## config.mk

```make
export PLATFORM = asap7
export DESIGN_NAME = reorder_buffer
export DESIGN_NICKNAME = d
export VERILOG_FILES = /design/src/rtl/reorder_buffer.sv
export SDC_FILE = /design/constraint.sdc
export NUM_CORES = 1
export LEC_CHECK = 0
export ABC_AREA = 1
export BUFFER_PORTS_ARGS = -buffer_cell BUFx2_ASAP7_75t_R
export CAP_MARGIN = 15
export CORE_MARGIN = 1
export CORE_UTILIZATION = 54
export CORNER = BC
export CTS_CLUSTER_DIAMETER = 50
export DETAILED_ROUTE_END_ITERATION = 10
export MAX_ROUTING_LAYER = M5
export PLACE_DENSITY = 0.88
export SYNTH_ARGS = -nofsm -noshare
export SYNTH_HDL_FRONTEND = slang
export SYNTH_SLANG_ARGS = --single-unit
```

## constraint.sdc

```tcl
# times in ps, capacitances in fF
create_clock -name clk -period 207 [get_ports clk]
set_input_delay 41.4 -clock clk [delete_from_list [all_inputs] [get_ports clk]]
set_output_delay 41.4 -clock clk [all_outputs]
set_load 0.5 [all_outputs]
```

## src/rtl/reorder_buffer.sv

```systemverilog
// In-order retirement buffer: dispatch allocates at the tail, execution units mark
// entries done by tag, and the head entry retires into the register file write port.
module reorder_buffer #(
  parameter int DEPTH  = 4,
  parameter int DATA_W = 8,
  parameter int REG_AW = 2
) (
  input  logic                     clk,
  input  logic                     rst_n,
  input  logic                     flush,
  input  logic                     alloc_valid,
  input  logic [REG_AW-1:0]        alloc_dest,
  output logic                     alloc_ready,
  output logic [$clog2(DEPTH)-1:0] alloc_tag,
  input  logic                     wb_valid,
  input  logic [$clog2(DEPTH)-1:0] wb_tag,
  input  logic [DATA_W-1:0]        wb_data,
  output logic                     commit_we,
  output logic [REG_AW-1:0]        commit_reg,
  output logic [DATA_W-1:0]        commit_data,
  output logic [$clog2(DEPTH):0]   count
);

  localparam int IW = $clog2(DEPTH);

  logic [DEPTH-1:0]  r_valid;
  logic [DEPTH-1:0]  r_done;
  logic [REG_AW-1:0] r_dest [DEPTH];
  logic [DATA_W-1:0] r_data [DEPTH];
  logic [IW:0]       r_head;
  logic [IW:0]       r_tail;

  logic [IW-1:0] w_head_idx;
  logic [IW-1:0] w_tail_idx;
  logic          w_full;
  logic          w_alloc;
  logic          w_commit;

  assign w_head_idx = r_head[IW-1:0];
  assign w_tail_idx = r_tail[IW-1:0];
  // Pointers carry an extra wrap bit so full and empty are distinguishable.
  assign w_full     = (w_head_idx == w_tail_idx) && (r_head[IW] != r_tail[IW]);
  assign w_alloc    = alloc_valid && !w_full && !flush;
  assign w_commit   = r_valid[w_head_idx] && r_done[w_head_idx] && !flush;

  assign alloc_ready = !w_full;
  assign alloc_tag   = w_tail_idx;
  assign count       = r_tail - r_head;
  assign commit_we   = w_commit;
  assign commit_reg  = w_commit ? r_dest[w_head_idx] : '0;
  assign commit_data = w_commit ? r_data[w_head_idx] : '0;

  always_ff @(posedge clk or negedge rst_n) begin
    if (!rst_n) begin
      r_valid <= '0;
      r_done  <= '0;
      r_head  <= '0;
      r_tail  <= '0;
      for (int i = 0; i < DEPTH; i++) begin
        r_dest[i] <= '0;
        r_data[i] <= '0;
      end
    end else if (flush) begin
      r_valid <= '0;
      r_done  <= '0;
      r_head  <= '0;
      r_tail  <= '0;
    end else begin
      if (w_alloc) begin
        r_valid[w_tail_idx] <= 1'b1;
        r_done[w_tail_idx]  <= 1'b0;
        r_dest[w_tail_idx]  <= alloc_dest;
        r_data[w_tail_idx]  <= '0;
        r_tail              <= r_tail + 1'b1;
      end
      // The entry being allocated is still invalid here, so a same-edge wb to it drops.
      if (wb_valid && r_valid[wb_tag]) begin
        r_done[wb_tag] <= 1'b1;
        r_data[wb_tag] <= wb_data;
      end
      // Retirement is last so it wins over a stray second wb to the head entry.
      if (w_commit) begin
        r_valid[w_head_idx] <= 1'b0;
        r_done[w_head_idx]  <= 1'b0;
        r_head              <= r_head + 1'b1;
      end
    end
  end

endmodule

```

## asap7_excerpts/config.mk

```make
# From asap7/config.mk (excerpt)
# The design's config.mk overrides what is set with ?=.
export DONT_USE_CELLS          = *x1p*_ASAP7* *xp*_ASAP7*
export DONT_USE_CELLS          += SDF* ICG*
export PLACE_DENSITY ?= 0.60
export MIN_ROUTING_LAYER       ?= M2
export MIN_CLK_ROUTING_LAYER   ?= M4
export MAX_ROUTING_LAYER       ?= M7
```

## asap7_excerpts/tech.lef

```lef
# From asap7/lef/asap7_tech_1x_201209.lef (excerpt)
LAYER M2
  TYPE ROUTING ;
  DIRECTION HORIZONTAL ;
  WIDTH 0.018 ;
  PITCH 0.045 0.036 ;
END M2
LAYER M3
  TYPE ROUTING ;
  DIRECTION VERTICAL ;
  PITCH 0.036 ;
  WIDTH 0.018 ;
END M3
LAYER M4
  TYPE ROUTING ;
  DIRECTION HORIZONTAL ;
  PITCH 0.048 ;
  WIDTH 0.024 ;
END M4
LAYER M5
  TYPE ROUTING ;
  DIRECTION VERTICAL ;
  PITCH 0.048 ;
  WIDTH 0.024 ;
END M5
LAYER M6
  TYPE ROUTING ;
  DIRECTION HORIZONTAL ;
  PITCH 0.064 ;
  WIDTH 0.032 ;
END M6
LAYER M7
  TYPE ROUTING ;
  DIRECTION VERTICAL ;
  PITCH 0.064 ;
  WIDTH 0.032 ;
  TYPE ROUTING ;
  DIRECTION VERTICAL ;
END M7
# From asap7/lef/asap7sc7p5t_28_R_1x_220121a.lef (excerpt)
SITE asap7sc7p5t
  CLASS CORE ;
  SIZE 0.054 BY 0.270 ;
END asap7sc7p5t
```

## asap7_excerpts/setRC.tcl

```tcl
# From asap7/setRC.tcl (excerpt)
# kohm/um and fF/um, for estimates until the routed wires are extracted.
set_layer_rc -layer M2 -resistance 4.62311E-02 -capacitance 1.84542E-01
set_layer_rc -layer M3 -resistance 3.63251E-02 -capacitance 1.53955E-01
set_layer_rc -layer M4 -resistance 2.03083E-02 -capacitance 1.89434E-01
set_layer_rc -layer M5 -resistance 1.93005E-02 -capacitance 1.71593E-01
set_layer_rc -layer M6 -resistance 1.18619E-02 -capacitance 1.76146E-01
set_layer_rc -layer M7 -resistance 1.25311E-02 -capacitance 1.47030E-01
set_wire_rc -signal -resistance 3.23151E-02 -capacitance 1.73323E-01
set_wire_rc -clock -resistance 5.13971E-02 -capacitance 1.44549E-01
```

## asap7_excerpts/cells.lib

```liberty
/* Excerpt of the cell library that the flow read, with its values unchanged. Cells: for some kinds
   of gate, the type with the most instances after synthesis (run 1). Some cells of the worst setup
   path after layout (run 1) are included. Delay tables are given for some arcs of that path, cut to
   the rows and columns near its slews and loads. Of an arc's conditions, only those that set its
   delay on the path are kept. Units and nominal conditions, the same in each file, are given once.
   Other cells, attributes and tables are omitted. */
/* asap7/lib/NLDM/asap7sc7p5t_AO_RVT_FF_nldm_211120.lib.gz */
library (asap7sc7p5t_AO_RVT_FF_nldm_211120) {
  delay_model : table_lookup;
  capacitive_load_unit (1,ff);
  leakage_power_unit : "1pW";
  time_unit : "1ps";
  voltage_unit : "1V";
  nom_temperature : 0;
  nom_voltage : 0.77;
  operating_conditions (PVT_0P77V_0C) {
    process : 1;
    temperature : 0;
    voltage : 0.77;
  }
  lu_table_template (delay_template_7x7_x1) {
    variable_1 : input_net_transition;
    variable_2 : total_output_net_capacitance;
  }
  cell (AOI22x1_ASAP7_75t_R) {
    area : 0.1458;
    pin (Y) {
      direction : output;
      function : "(!A1 * !B1) + (!A1 * !B2) + (!A2 * !B1) + (!A2 * !B2)";
      timing () {
        related_pin : "A1";
        timing_sense : negative_unate;
        timing_type : combinational;
        when : "(A2 * !B1 * B2)";
        cell_rise (delay_template_7x7_x1) {
          index_1 ("10, 20, 40");
          index_2 ("0.72, 1.44");
          values ( \
            "10.4653, 12.3534", \
            "13.2401, 15.4422", \
            "17.2569, 20.0183" \
          );
        }
      }
    }
    pin (A1) {
      direction : input;
      capacitance : 1.19891;
    }
    pin (A2) {
      direction : input;
      capacitance : 1.33496;
    }
    pin (B1) {
      direction : input;
      capacitance : 1.10319;
    }
    pin (B2) {
      direction : input;
      capacitance : 1.24856;
    }
  }
}
/* asap7/lib/NLDM/asap7sc7p5t_INVBUF_RVT_FF_nldm_220122.lib.gz */
library (asap7sc7p5t_INVBUF_RVT_FF_nldm_211120) {
  lu_table_template (delay_template_7x7_x1) {
    variable_1 : input_net_transition;
    variable_2 : total_output_net_capacitance;
  }
  cell (BUFx6f_ASAP7_75t_R) {
    area : 0.1458;
    pin (Y) {
      direction : output;
      function : "A";
      timing () {
        related_pin : "A";
        timing_sense : positive_unate;
        timing_type : combinational;
        cell_rise (delay_template_7x7_x1) {
          index_1 ("20, 40");
          index_2 ("5.76, 11.52, 23.04, 46.08");
          values ( \
            "17.0001, 19.9247, 25.3504, 35.7968", \
            "20.5212, 23.5191, 28.9429, 39.4394" \
          );
        }
      }
    }
    pin (A) {
      direction : input;
      capacitance : 1.33316;
    }
  }
  cell (INVx2_ASAP7_75t_R) {
    area : 0.05832;
    pin (Y) {
      direction : output;
      function : "!A";
      timing () {
        related_pin : "A";
        timing_sense : negative_unate;
        timing_type : combinational;
        cell_rise (delay_template_7x7_x1) {
          index_1 ("20, 40");
          index_2 ("2.88, 5.76");
          values ( \
            "11.2629, 15.8389", \
            "14.9511, 21.1601" \
          );
        }
      }
    }
    pin (A) {
      direction : input;
      capacitance : 1.32045;
    }
  }
}
/* asap7/lib/NLDM/asap7sc7p5t_OA_RVT_FF_nldm_211120.lib.gz */
library (asap7sc7p5t_OA_RVT_FF_nldm_211120) {
  cell (OAI21x1_ASAP7_75t_R) {
    area : 0.11664;
    leakage_power () {
      value : 91.5746;
    }
    pin (Y) {
      direction : output;
      function : "(!A1 * !A2) + (!B)";
    }
    pin (A1) {
      direction : input;
      capacitance : 1.23921;
    }
    pin (A2) {
      direction : input;
      capacitance : 1.07892;
    }
    pin (B) {
      direction : input;
      capacitance : 1.37889;
    }
  }
}
/* asap7/lib/NLDM/asap7sc7p5t_SIMPLE_RVT_FF_nldm_211120.lib.gz */
library (asap7sc7p5t_SIMPLE_RVT_FF_nldm_250407) {
  lu_table_template (delay_template_7x7) {
    variable_1 : input_net_transition;
    variable_2 : total_output_net_capacitance;
  }
  cell (NAND2x1_ASAP7_75t_R) {
    area : 0.08748;
    cell_leakage_power : 73.0228;
    leakage_power () {
      value : 73.0228;
    }
    pin (Y) {
      direction : output;
      function : "(!A) + (!B)";
      timing () {
        related_pin : "B";
        timing_sense : negative_unate;
        timing_type : combinational;
        cell_fall (delay_template_7x7) {
          index_1 ("10, 20, 40");
          index_2 ("1.44, 2.88");
          values ( \
            "8.04685, 11.0664", \
            "9.95867, 13.8238", \
            "12.2779, 17.3905" \
          );
        }
      }
    }
    pin (A) {
      direction : input;
      capacitance : 1.07898;
    }
    pin (B) {
      direction : input;
      capacitance : 1.08055;
    }
  }
  cell (NOR2x2_ASAP7_75t_R) {
    area : 0.1458;
    pin (Y) {
      direction : output;
      function : "(!A * !B)";
      timing () {
        related_pin : "B";
        timing_sense : negative_unate;
        timing_type : combinational;
        cell_fall (delay_template_7x7) {
          index_1 ("20, 40");
          index_2 ("1.44, 2.88, 5.76, 11.52");
          values ( \
            "8.93499, 11.553, 15.7468, 22.679", \
            "11.2469, 14.6501, 20.1329, 28.7236" \
          );
        }
      }
    }
    pin (A) {
      direction : input;
      capacitance : 2.10831;
    }
    pin (B) {
      direction : input;
      capacitance : 2.22658;
    }
  }
}
/* asap7/lib/NLDM/asap7sc7p5t_SEQ_RVT_FF_nldm_220123.lib */
library (asap7sc7p5t_SEQ_RVT_FF_nldm_220123) {
  cell (DFFASRHQNx1_ASAP7_75t_R) {
    area : 0.37908;
    leakage_power () {
      value : 190.671;
    }
    pin (QN) {
      direction : output;
      function : "IQN";
    }
    pin (CLK) {
      direction : input;
      capacitance : 0.503152;
    }
    pin (D) {
      direction : input;
      capacitance : 0.623429;
    }
    pin (RESETN) {
      direction : input;
      capacitance : 0.802909;
    }
    pin (SETN) {
      direction : input;
      capacitance : 1.16446;
    }
    ff (IQN,IQNN) {
      clear : "!SETN";
      clocked_on : "CLK";
      next_state : "!D";
      preset : "!RESETN";
    }
  }
}
```

---- Yosys cells after proc, flatten, opt, wreduce, memory -nomap -nowiden ----
Index checks and enable logic that the tools add are counted.
storage, ports and cells
  input bits .............................. 17
  output and inout bits ................... 17
  bits in registers ....................... 54
  memory bits (writable) .................. 0
  latch bits .............................. 0
  memory bits (read-only) ................. 0
  memories ................................ 0
  word-level logic and storage cells ...... 102
cells by class
  div/mod/pow operators ................... 0
  add/sub/neg operators ................... 3
  multipliers ............................. 0
  $lt $le $gt $ge ......................... 11
  reduce and logical (&&, ||, !) cells .... 16
  shift operators ......................... 0
  eq/ne operators ......................... 2
  muxes and demuxes ....................... 45
  bitwise logic cells ..................... 13
operators by type and width
  operator                                                                count
  32-bit 2-to-1 mux                                                       3
  4-bit 2-to-1 mux                                                        10
  8-bit 2-to-1 mux                                                        5
  32-bit AND                                                              1
  32-bit bitwise mux                                                      1
  8-bit demux with 2-bit select                                           2
  32-bit inverter                                                         1
  8-bit binary-select mux with 2-bit select                               1
  4-bit AND                                                               3
  3-bit 2-to-1 mux                                                        4
  1-bit logical AND                                                       11
  3-bit >= comparator (second input constant)                             3
  2-bit by 3-bit < comparator with 1-bit output (second input constant)   3
  2-bit inverter with 3-bit output                                        3
  8-bit bitwise mux                                                       1
  2-bit 2-to-1 mux                                                        4
  4-bit inverter                                                          2
  4-bit bitwise OR                                                        2
  3-bit by 1-bit adder with 3-bit output (second input constant)          2
  1-bit binary-select mux with 2-bit select                               3
  1-bit demux with 2-bit select                                           3
  2-bit by 1-bit >= comparator with 1-bit output (second input constant)  3
  3-bit by 1-bit < comparator with 1-bit output (second input constant)   2
  1-bit 2-to-1 mux                                                        6
  other kinds (9)                                                         11

---- Logic depth before layout (Yosys ltp) ----
Gate-level depths: netlist (run 1).
  depth after elaboration ................. 14
  depth in mapped cells ................... 9
  depth with buffers taken out ............ 8

---- Least setup slack after synthesis (run 1) ----
No wires, ideal clock.
  path type ............................... reg-to-output
  from .................................... reg r_head[0]
  to ...................................... out commit_data[0]
  data arrival time ....................... 180.4 ps
  setup slack ............................. -14.8 ps
  stages on the path, launching flop included .. 9
  path buffers ............................ 2
  path through ............................ DFFASRHQNx1 > BUFx6f > INVx1 > NOR2x1 > AOI22x1 > NAND2x1 > NAND2x1 > BUFx2 > AOI211x1
between the ends
  cells in the longest elaborated chain, start to end .. 5
ends and longest elaborated chain
  what                                                                                                                 RTL line  text
  start, declared                                                                                                      30        logic [IW:0] r_head;
  start signal, assigned                                                                                               85        r_head <= r_head + 1'b1;
  2-bit inverter with 3-bit output (implied by the code) or 1-bit binary-select mux with 2-bit select (tied branches)  51, 44
  8-bit binary-select mux with 2-bit select or 1-bit 2-to-1 mux (tied branches)                                        51, 44
  8-bit 2-to-1 mux (implied by the code) or 1-bit logical AND (tied branches) (2 in a row)                             51, 44
  8-bit 2-to-1 mux *                                                                                                   51        assign commit_data = w_commit ? r_data[w_head_idx] : '0;
  end, declared                                                                                                        20        output logic [DATA_W-1:0] commit_data,
Mark *: on every way between the ends. The rest lies on a longest branch, timed or not. The select of a mux whose other input is x is not followed.

---- Worst setup path in the final report (run 1) ----
  from .................................... reg r_head[0]
  to ...................................... out commit_data[4]
Same word-level chain as after synthesis.

---- Use of the excerpt's cells after synthesis (run 1) ----
cells by type
  library cell                   count  area (µm²)
  DFFASRHQNx1                    54     20.470
  NAND2x1                        49     4.287
  OAI21x1                        42     4.899
  AOI22x1                        3      0.437
  BUFx6f                         1      0.146
  NOR2x2                         1      0.146
  types not in the excerpt (16)  158    15.163
  all cells                      308    45.548

---- Cell delays on the worst setup path of the routed design (run 1) ----
Extracted parasitics: loads include the wires, and delays are computed at the effective capacitance, not at the whole load.
launch
  path type ............................... reg-to-output
  clock arrival at the launching flip-flop .. 42.6 ps
arc by arc
  library cell  timing arc  edge in and out  wire delay to the input (ps)  input slew (ps)  load (fF)  cell delay (ps)  arrival at the output (ps)
  DFFASRHQNx1   CLK->QN     rise->fall       0.0                           34.2             5.05       61.1             103.6
  INVx2         A->Y        fall->rise       0.6                           39.2             4.47       17.9             122.1
  NOR2x2        B->Y        rise->fall       0.8                           24.1             4.30       14.0             136.8
  AOI22x1       A1->Y       fall->rise       0.8                           17.9             1.39       14.6             152.3
  NAND2x1       B->Y        rise->fall       0.2                           17.8             1.95       10.8             163.3
  NAND2x1       B->Y        fall->rise       0.1                           14.4             2.66       14.6             178.0
  BUFx6f        A->Y        rise->rise       0.2                           21.7             12.21      18.1             196.3
  AOI211x1      B->Y        rise->fall       5.4                           24.0             0.96       11.8             213.5
  BUFx3         A->Y        fall->fall       0.1                           18.2             0.75       15.5             229.2
end of the path
  data arrival time ....................... 229.3 ps
  required time ........................... 165.6 ps
  setup slack ............................. -63.7 ps

==> flow_summary.json, run 1 <==
{
  "holdWs_ps": 9.65,
  "vias_per_cell": 6.36,
  "worstPathArrival_ps": 229,
  "post_drt_wl_per_cell_um": 1.85,
  "critical_path_class": "flip-flop to output pin",
  "slew_viol_final": 0,
  "place_inst": 496,
  "crit_fanout": 10,
  "place_worst_setup_slack_ps": -14.3,
  "final_weighted_congestion_in_routability_driven_placement": 0.623,
  "synth_seq_area_share": 0.449,
  "netlist_top_cells_area": "DFFASRHQNx1_ASAP7_75t_R 45%, OAI21x1_ASAP7_75t_R 11%, NAND2x1_ASAP7_75t_R 9.4%, NOR2x1_ASAP7_75t_R 7.1%, OA22x2_ASAP7_75t_R 5.1%",
  "final.setup_skew_ps": 4.62,
  "power_density_nw_per_um2": 15100,
  "chip_width_um": 11.2,
  "max-vdd-ir-drop_v": 0.00442,
  "ios": 34,
  "total_leakage_power_nw": 33.4,
  "sequential_cell_area_um2": 20.5,
  "cap_violations": 0,
  "number_of_rows_in_the_core_area": 33,
  "hold_class": "input port to async pin",
  "cts.root.buffer_cell": "BUFx2_ASAP7_75t_R",
  "instances_no_fill": 518,
  "clock_sink_count": 54,
  "run_status": "complete, but fails checks",
  "drtPass1Iterations": 4,
  "cp_cell_sequence": "INVx2 -> NOR2x2 -> AOI22x1 -> NAND2x1 -> NAND2x1 -> BUFx6f -> AOI211x1 -> BUFx3",
  "n_antenna_cell": 0,
  "yosysTopAreaCellShare": 0.449,
  "globalRoute.totalOverflow": 0,
  "layout_common_cells": "54 x DFFASRHQNx1_ASAP7_75t_R, 54 x TIEHIx1_ASAP7_75t_R, 52 x BUFx3_ASAP7_75t_R, 48 x NAND2x1_ASAP7_75t_R, 42 x OAI21x1_ASAP7_75t_R",
  "failing_checks": "negative setup slack",
  "maximum_number_of_pins_on_one_net_before_global_route_repair": 21,
  "grt_use_total": 0.129,
  "achievable-frequency_mhz": 3690,
  "max-clock-path-buffers": 2,
  "crit_slowest_cell": "DFFASRHQNx1_ASAP7_75t_R",
  "multi_input_comb_area_um2": 22.9,
  "ant_nets": 0,
  "route.vias.total": 3294,
  "timing.critical_path.slowest_cell_delay_ps": 61,
  "first_global_vias": 3163,
  "worstSetupEndpointType": "output pin",
  "clk_pin_slew_worst_paths_ps": 37,
  "die-height_um": 11.2,
  "layout_min_cycle_time_ps": 271,
  "fin_ws_ps": -63.7,
  "timing_worst_slew_pin_value_ps": 68.8,
  "cts_tree": "built",
  "start_kind": "flip-flop",
  "yosys_warnings": 1,
  "post-route-drc-count": 0,
  "die_area_um2": 125,
  "drive_above_1_share": 0.330,
  "synthToLayoutAreaGrowth_pct": 28.6,
  "dpl_cell_area_um2": 56.3,
  "max-slew-margin-rel": 0.785,
  "place.port_buffers": 33,
  "rsz_0062_raised_after_global_routing": "true",
  "drt_wl_total_um": 956,
  "first_iter_violations": 80,
  "ys_ff_latch": 54,
  "cts-htree-levels": 2,
  "finalInstanceArea_um2": 58.6,
  "worst-endpoint-required_ps": 166,
  "setup-violations-final": 63,
  "gate_count_after_technology_mapping": 308,
  "synth.distinct_cells": 22,
  "wire_length_of_the_first_global_routing_pass_mm": 1.57,
  "postSynthAreaPerCell_um2": 0.148,
  "design.final.nets": 469,
  "critical_path.most_common_cell": "NAND2x1_ASAP7_75t_R",
  "tritoncts.num_buffers": 5,
  "clk-insertion-delay-late_ps": 44,
  "fp.coreArea_um2": 81.3,
  "fill_cells": 382,
  "initial_utilization": 0.560,
  "syn_area_um2": 45.5,
  "place.detailed.hpwl_um": 723,
  "hold_violations": 0,
  "synth_area_leader_cell": "DFFASRHQNx1_ASAP7_75t_R",
  "layout_worst_path_cycle_share": 1.31
}
## synth_stat cells
cell type and n:
AOI221x1_ASAP7_75t_R 2, TIEHIx1_ASAP7_75t_R 1, AO22x1_ASAP7_75t_R 2, AND2x2_ASAP7_75t_R 16, OA22x2_ASAP7_75t_R 16, XNOR2x2_ASAP7_75t_R 2, INVx1_ASAP7_75t_R 34, AOI211x1_ASAP7_75t_R 8
XOR2x2_ASAP7_75t_R 2, NAND2x1_ASAP7_75t_R 49, BUFx6f_ASAP7_75t_R 1, NAND3x1_ASAP7_75t_R 1, AOI22x1_ASAP7_75t_R 3, OAI21x1_ASAP7_75t_R 42, NOR2x1_ASAP7_75t_R 37, BUFx2_ASAP7_75t_R 10
FAx1_ASAP7_75t_R 1, NAND2x2_ASAP7_75t_R 4, NOR2x2_ASAP7_75t_R 1, DFFASRHQNx1_ASAP7_75t_R 54, AOI21x1_ASAP7_75t_R 12, AO21x1_ASAP7_75t_R 10
## final timing paths
path	start	to	slack [ps]	cells after the start
worst max register to register	r_head[0]	r_data[6]	-14	9
max in group asynchronous	rst_n	r_data[11]	140	3
worst min register to register	r_data[25]	r_data[25]	38	1
worst max-delay path	r_head[0]	commit_data[4]	-64	8
worst min-delay path	rst_n	r_done[2]	10	2
min in group clk	wb_data[5]	r_data[21]	25	4
## power breakdown
group	leakage, nW	switching (W)	internal (W)
Combinational	26.9	0.000106	0.0000918
Clock	0.571	0.000128	0.0000771
Sequential	5.92	0.0000609	0.000419
## worst max-delay path: cells and delay by family, from the launching register on
kind	cells	cell delay (ps)
AOI/OAI and AO/OA	2	26
and+or+nand+nor	3	39
buffers and inverters	3	51
DFF	1	61
## stage by stage
step                       util  setup TNS (ps)  total power, W
final                     0.721           -1152        0.000883
after global routing      0.721           -1659        0.000909
after CTS                 0.712            -987        0.000878
after detailed placement  0.692            -188        0.000680
after global placement    0.692           -99.2        0.000673
after floorplan               -           -4.67        0.000627
## cell type report
class	count	share of cell area
multi-input combinational	208	0.391
tap	66	0.0328
sequential	54	0.349
inverter	34	0.0261
clock buffer	7	0.0114
tie	54	0.0403
clock inverter	1	0.00174
timing repair buffer	94	0.147
## timing repair
| item | in CTS | in global routing |
|---|---|---|
| endpoints found under the hold margin | 2 | 0 |
| setup endpoints to repair | 56 | 63 |
| resized for setup | 7 | 3 |
| setup buffers | 6 | 7 |
| hold buffers | 1 | 0 |
| pin swaps | 3 | 7 |
## cell families after synthesis
family                     share of synthesized area
and+or+nand+nor                                0.215
AOI/OAI and AO/OA                              0.264
DFF                                            0.449
buffers and inverters                         0.0519
xor gates and xnor gates                      0.0141
adders and majority gates                    0.00448
other                                       0.000960
## sequential cells by signal (all words and copies together), names as in the netlist
name and count:
r_data 32, r_done 4, r_valid 4, r_dest 8, r_head 3, r_tail 3
## layer usage
metal  global-route usage  vias up  part of all wire  wire [um]
M2                  0.222     1790              0.32        306
M1                      -     1236                 -          -
M6                      -        0                 0          0
M3                  0.217      248              0.53        510
M5                 0.0179        0             0.018         17
M7                      -        -                 0          0
M4                 0.0195       20              0.13        122
Note: power is estimated with default switching activity, not from simulation.
==> run 2: changes to the inputs <==
MAX_ROUTING_LAYER = unset   (was M5)
==> run 2 against run 1 <==
Sequential power about the same; the flow still finishes with violations (negative setup slack); clock skew increased by 0.43 ps; worst setup slack improved by 2.3 ps; wire length decreased by 1.4%; sequential share of layout area increased by 0.15 points; critical endpoint is now commit_data[2]; die area unchanged; largest power group unchanged; register-to-register slack about the same; hold slack improved by 0.99 ps; utilization decreased by 0.30 points; highest routed layer unchanged; largest cell class unchanged.
==> flow_summary.json, run 2 (synthesized netlist as in run 1, its figures left out) <==
{
  "fp.coreArea_um2": 81.3,
  "finalInstanceArea_um2": 58.3,
  "die-height_um": 11.2,
  "largest_register_ff_count": 32,
  "worst-path-stages": 8,
  "achievable-frequency_mhz": 3730,
  "grt_use_total": 0.0968,
  "power.sequential.fraction": 0.544,
  "int_pwr_w": 0.000583,
  "cp_cell_sequence": "BUFx3 -> AND2x4 -> AOI22x1 -> NAND2x1 -> NAND2x1 -> BUFx6f -> AOI211x1 -> BUFx3",
  "timing_worst_slew_pin_value_ps": 72.3,
  "holdWs_ps": 10.6,
  "top_regs": "r_data: 32 flops, r_dest: 8 flops",
  "chip_width_um": 11.2,
  "worstSetupEndpointType": "output pin",
  "design.final.nets": 466,
  "layout_worst_path_cycle_share": 1.30,
  "route.vias.total": 3267,
  "post_drt_wl_per_cell_um": 1.83,
  "failing_checks": "negative setup slack",
  "crit_fanout": 10,
  "routedLengthm2_um": 306,
  "first_iter_violations": 82,
  "total_leakage_power_nw": 33.3,
  "drtPass1Iterations": 3,
  "final.setup_skew_ps": 5.05,
  "net_switching_power_w": 0.000299,
  "ant_nets": 0,
  "globalRoute.totalOverflow": 0,
  "synthToLayoutAreaGrowth_pct": 28.1,
  "vias_per_cell": 6.34,
  "cap_violations": 0,
  "slew_viol_final": 0,
  "power.switching_fraction": 0.339,
  "layout_common_cells": "54 x DFFASRHQNx1_ASAP7_75t_R, 54 x TIEHIx1_ASAP7_75t_R, 51 x BUFx3_ASAP7_75t_R, 48 x NAND2x1_ASAP7_75t_R, 42 x OAI21x1_ASAP7_75t_R",
  "timing.critical_path.max_delay_family": "flip-flops",
  "maximum_number_of_pins_on_one_net_before_global_route_repair": 21,
  "cts_tree": "built",
  "clk-insertion-delay-late_ps": 44,
  "max-slew-margin-rel": 0.774,
  "number_of_rows_in_the_core_area": 33,
  "hold_class": "input port to async pin",
  "first_global_vias": 3164,
  "dpl_cell_area_um2": 56.3,
  "die_area_um2": 125,
  "n_antenna_cell": 0,
  "ff2ff_path_depth": 9,
  "max-clock-path-buffers": 2,
  "place.port_buffers": 33,
  "tritoncts.num_buffers": 5,
  "worst-endpoint-required_ps": 166,
  "run_status": "complete, but fails checks",
  "timing.critical_path.slowest_cell_delay_ps": 59,
  "clk_pin_slew_worst_paths_ps": 38,
  "hold_violations": 0,
  "initial_utilization": 0.560,
  "max-vdd-ir-drop_v": 0.00541,
  "worstPathArrival_ps": 227,
  "combPwrFrac": 0.221,
  "reg_with_most_ffs": "r_data",
  "m4RoutedLength_um": 114,
  "power_frac_clock": 0.234,
  "ios": 34,
  "power_density_nw_per_um2": 15100,
  "rsz_0062_raised_after_global_routing": "true",
  "wire_length_of_the_first_global_routing_pass_mm": 1.53,
  "start_kind": "flip-flop",
  "layout_min_cycle_time_ps": 268,
  "cts.root.buffer_cell": "BUFx2_ASAP7_75t_R",
  "critical_path_class": "flip-flop to output pin",
  "crit_slowest_cell": "DFFASRHQNx1_ASAP7_75t_R",
  "amount_of_wire_on_m3_after_detailed_routing_um": 505,
  "clock_sink_count": 54,
  "setup-violations-final": 58,
  "post-route-drc-count": 0,
  "place.detailed.hpwl_um": 715,
  "drt_wl_total_um": 943,
  "cts-htree-levels": 2,
  "final_weighted_congestion_in_routability_driven_placement": 0.554,
  "drive_above_1_share": 0.325,
  "fin_ws_ps": -61.4,
  "critical_path.n_buffers_inverters": 3
}
run 2: cell count changes in the layout (fill, tap and decap cells not counted):
cell,previous run,this run
BUFx2_ASAP7_75t_R,34,32
AND2x2_ASAP7_75t_R,15,14
AND2x4_ASAP7_75t_R,1,2
BUFx3_ASAP7_75t_R,52,51
BUFx6f_ASAP7_75t_R,14,13
INVx3_ASAP7_75t_R,0,1
run 2: cell type report:
| cell class | count | area, um^2 |
|---|---|---|
| clock inverters | 2 | 0.175 |
| multi-input cells | 208 | 23.0 |
| fillers | 386 | 23.0 |
| flip-flops and latches | 54 | 20.5 |
| inverters | 34 | 1.53 |
| repair buffers | 91 | 8.33 |
| clock buffers | 6 | 0.598 |
| tie cells | 54 | 2.36 |
| well taps | 66 | 1.92 |
run 2: stage by stage:
step                      setup TNS, ps  cells  setup WS (ps)  total power, W   util
after global routing              -1476    515          -70.1        0.000905  0.718
after global placement             -106    496          -11.9        0.000673  0.692
after detailed placement           -144    496          -15.0        0.000680  0.692
after CTS                          -934    511          -60.4        0.000881  0.713
final                             -1089    515          -61.4        0.000882  0.718
after floorplan                   -4.67    361         -0.583        0.000627      -
run 2: worst paths after layout:
path                            start              to  slack, ps
setup / recovery            r_head[0]  commit_data[2]        -61
hold / removal                  rst_n      r_valid[1]         11
setup reg to reg            r_head[0]       r_data[5]        -13
hold reg to reg            r_data[27]      r_data[27]         39
max in group asynchronous       rst_n      r_data[19]        142
min in group clk           wb_data[3]      r_data[11]         24
run 2: repair_timing:
item / CTS / global route
setup buffers: 6 / 4
pin swaps: 1 / 3
gates resized for setup: 9 / 2
hold buffers: 1 / 0
setup endpoints to repair: 54 / 63
hold endpoints to repair: 13 / 0
run 2: power groups by stage:
stage / Combinational, W / Sequential, W / Clock [W]
floorplan: 0.000145 / 0.000482 / 0
global placement: 0.000186 / 0.000486 / 0
detailed placement: 0.000191 / 0.000489 / 0
CTS: 0.000194 / 0.000479 / 0.000207
global route: 0.000205 / 0.000485 / 0.000216
finish: 0.000195 / 0.000480 / 0.000207
run 2: per-layer routing:
| layer | track usage | share of wire |
|---|---|---|
| M7 | 0 | 0 |
| M6 | 0 | 0 |
| M5 | 0.0189 | 0.018 |
| M4 | 0.0231 | 0.12 |
| M3 | 0.215 | 0.54 |
| M2 | 0.211 | 0.32 |
==> run 3: changes to the inputs <==
GPL_TIMING_DRIVEN = 0   (was unset)
==> run 3 against run 2 <==
The flow still finishes with violations (negative setup slack); count of clock-buffer cells in the layout unchanged; fmax barely moved; sequential cell count unchanged; largest cell class unchanged; utilization down 0.95 points; largest power group unchanged.
==> flow_summary.json, run 3 (synthesized netlist as in run 1, its figures left out) <==
{
  "place.port_buffers": 31,
  "globalRoute.totalOverflow": 0,
  "route.vias.total": 3276,
  "clock_sink_count": 54,
  "largest_register_ff_count": 32,
  "worstPathArrival_ps": 227,
  "layout_min_cycle_time_ps": 268,
  "design_power_total_w": 0.000857,
  "tritoncts.num_buffers": 5,
  "ff2ff_setup_slack_ps": -42,
  "clk_pin_slew_worst_paths_ps": 36,
  "top_regs": "r_data: 32 flops, r_dest: 8 flops",
  "die_area_um2": 125,
  "ff2ff_path_depth": 12,
  "hold_class": "input port to async pin",
  "first_iter_violations": 100,
  "die-height_um": 11.2,
  "crit_fanout": 6,
  "crit_slowest_cell": "DFFASRHQNx1_ASAP7_75t_R",
  "wire_length_of_the_first_global_routing_pass_mm": 1.53,
  "fin_ws_ps": -61.4,
  "holdWs_ps": 19.0,
  "m4RoutedLength_um": 96,
  "critical_path_class": "flip-flop to output pin",
  "layout_worst_path_cycle_share": 1.30,
  "grt_use_total": 0.0966,
  "total_leakage_power_nw": 32.2,
  "ant_nets": 0,
  "chip_width_um": 11.2,
  "power_density_nw_per_um2": 14900,
  "n_antenna_cell": 0,
  "vias_per_cell": 6.50,
  "number_of_rows_in_the_core_area": 33,
  "drtPass1Iterations": 4,
  "run_status": "complete, but fails checks",
  "worst-endpoint-required_ps": 166,
  "routedLengthm2_um": 321,
  "initial_utilization": 0.560,
  "cp_cell_sequence": "BUFx6f -> INVx5 -> NOR2x2 -> AOI22x1 -> NAND2x1 -> NAND2x2 -> NOR2x1 -> INVx2 -> NOR2x1 -> BUFx3",
  "cts.root.buffer_cell": "BUFx2_ASAP7_75t_R",
  "layout.core_utilization": 0.708,
  "timing.critical_path.slowest_cell_delay_ps": 48,
  "setup-violations-final": 66,
  "drt_wl_total_um": 970,
  "first_global_vias": 3114,
  "worstSetupEndpointType": "output pin",
  "amount_of_wire_on_m3_after_detailed_routing_um": 535,
  "maximum_number_of_pins_on_one_net_before_global_route_repair": 55,
  "critical_path.n_buffers_inverters": 4,
  "clk-insertion-delay-late_ps": 44,
  "hold_violations": 0,
  "drive_above_1_share": 0.315,
  "achievable-frequency_mhz": 3730,
  "timing_worst_slew_pin_value_ps": 196,
  "critical_path.most_common_cell": "NOR2x1_ASAP7_75t_R",
  "design.final.nets": 456,
  "synthToLayoutAreaGrowth_pct": 26.4,
  "slew_viol_final": 0,
  "worst_setup_path_startpoint": "r_head[0]",
  "cap_violations": 0,
  "timing.rr.start": "r_head[0]",
  "timing.critical_path.max_delay_family": "simple AND/OR/NAND/NOR gates",
  "setup-tns-final_ps": -2557,
  "post_drt_wl_per_cell_um": 1.92,
  "final_weighted_congestion_in_routability_driven_placement": 0.540,
  "post-route-drc-count": 0,
  "max-vdd-ir-drop_v": 0.00522,
  "max-clock-path-buffers": 2,
  "reg_with_most_ffs": "r_data",
  "layout_common_cells": "54 x DFFASRHQNx1_ASAP7_75t_R, 54 x TIEHIx1_ASAP7_75t_R, 47 x NAND2x1_ASAP7_75t_R, 42 x OAI21x1_ASAP7_75t_R, 37 x BUFx2_ASAP7_75t_R",
  "cts_tree": "built",
  "r2r-end": "r_valid[3]",
  "rsz_0062_raised_after_global_routing": "true",
  "cts-htree-levels": 2,
  "failing_checks": "negative setup slack",
  "place.detailed.hpwl_um": 633,
  "ios": 34,
  "start_kind": "flip-flop",
  "final.setup_skew_ps": 5.81,
  "fp.coreArea_um2": 81.3,
  "max-slew-margin-rel": 0.387
}
[run 3: power by group]
part	switching, W	internal, W
logic	0.000106	0.0000894
clock network	0.000122	0.0000579
registers	0.0000616	0.000420
[run 3: how the worst max path moves through the flow]
stage,end,slack [ps],cells past startpoint
floorplan,r_data[0],-0.6,6
global placement,commit_reg[1],-26,10
detailed placement,r_data[3],-28,7
CTS,commit_reg[1],-56,10
global route,commit_reg[1],-71,10
finish,commit_reg[1],-61,10
[run 3: cell type report]
cell class | instances | area [um^2]
buffer | 11 | 1.05
clock buffer | 6 | 0.539
clock inverter | 1 | 0.0729
fill | 380 | 23.7
inverter | 34 | 1.60
multi-input combinational | 208 | 23.1
sequential | 54 | 20.5
tap | 66 | 1.92
tie | 54 | 2.36
timing repair buffer | 70 | 6.47
[run 3: what timing repair did]
item                                   in CTS  in global routing
hold buffers                                0                  0
endpoints found under the hold margin       0                  0
gates resized for setup                    24                  4
pin swaps                                  22                 13
cloned                                      1                  0
setup buffers                              31                  7
setup endpoints to repair                  60                 67
[run 3: layer usage]
metal | vias up | global-route usage | part of all wire
M7 | - | 0 | 0
M6 | 0 | 0 | 0
M5 | 0 | 0.0172 | 0.018
M4 | 25 | 0.0218 | 0.099
M3 | 224 | 0.216 | 0.55
M2 | 1818 | 0.212 | 0.33
M1 | 1209 | - | -
[run 3: through the flow]
stage                     std cells  cell area, um^2  worst slack (ps)
after global routing            504             57.6             -71.2
after floorplan                 361             48.1            -0.583
after global placement          458             52.3             -26.1
final                           504             57.6             -61.4
after CTS                       497             56.8             -56.3
after detailed placement        458             52.3             -27.6
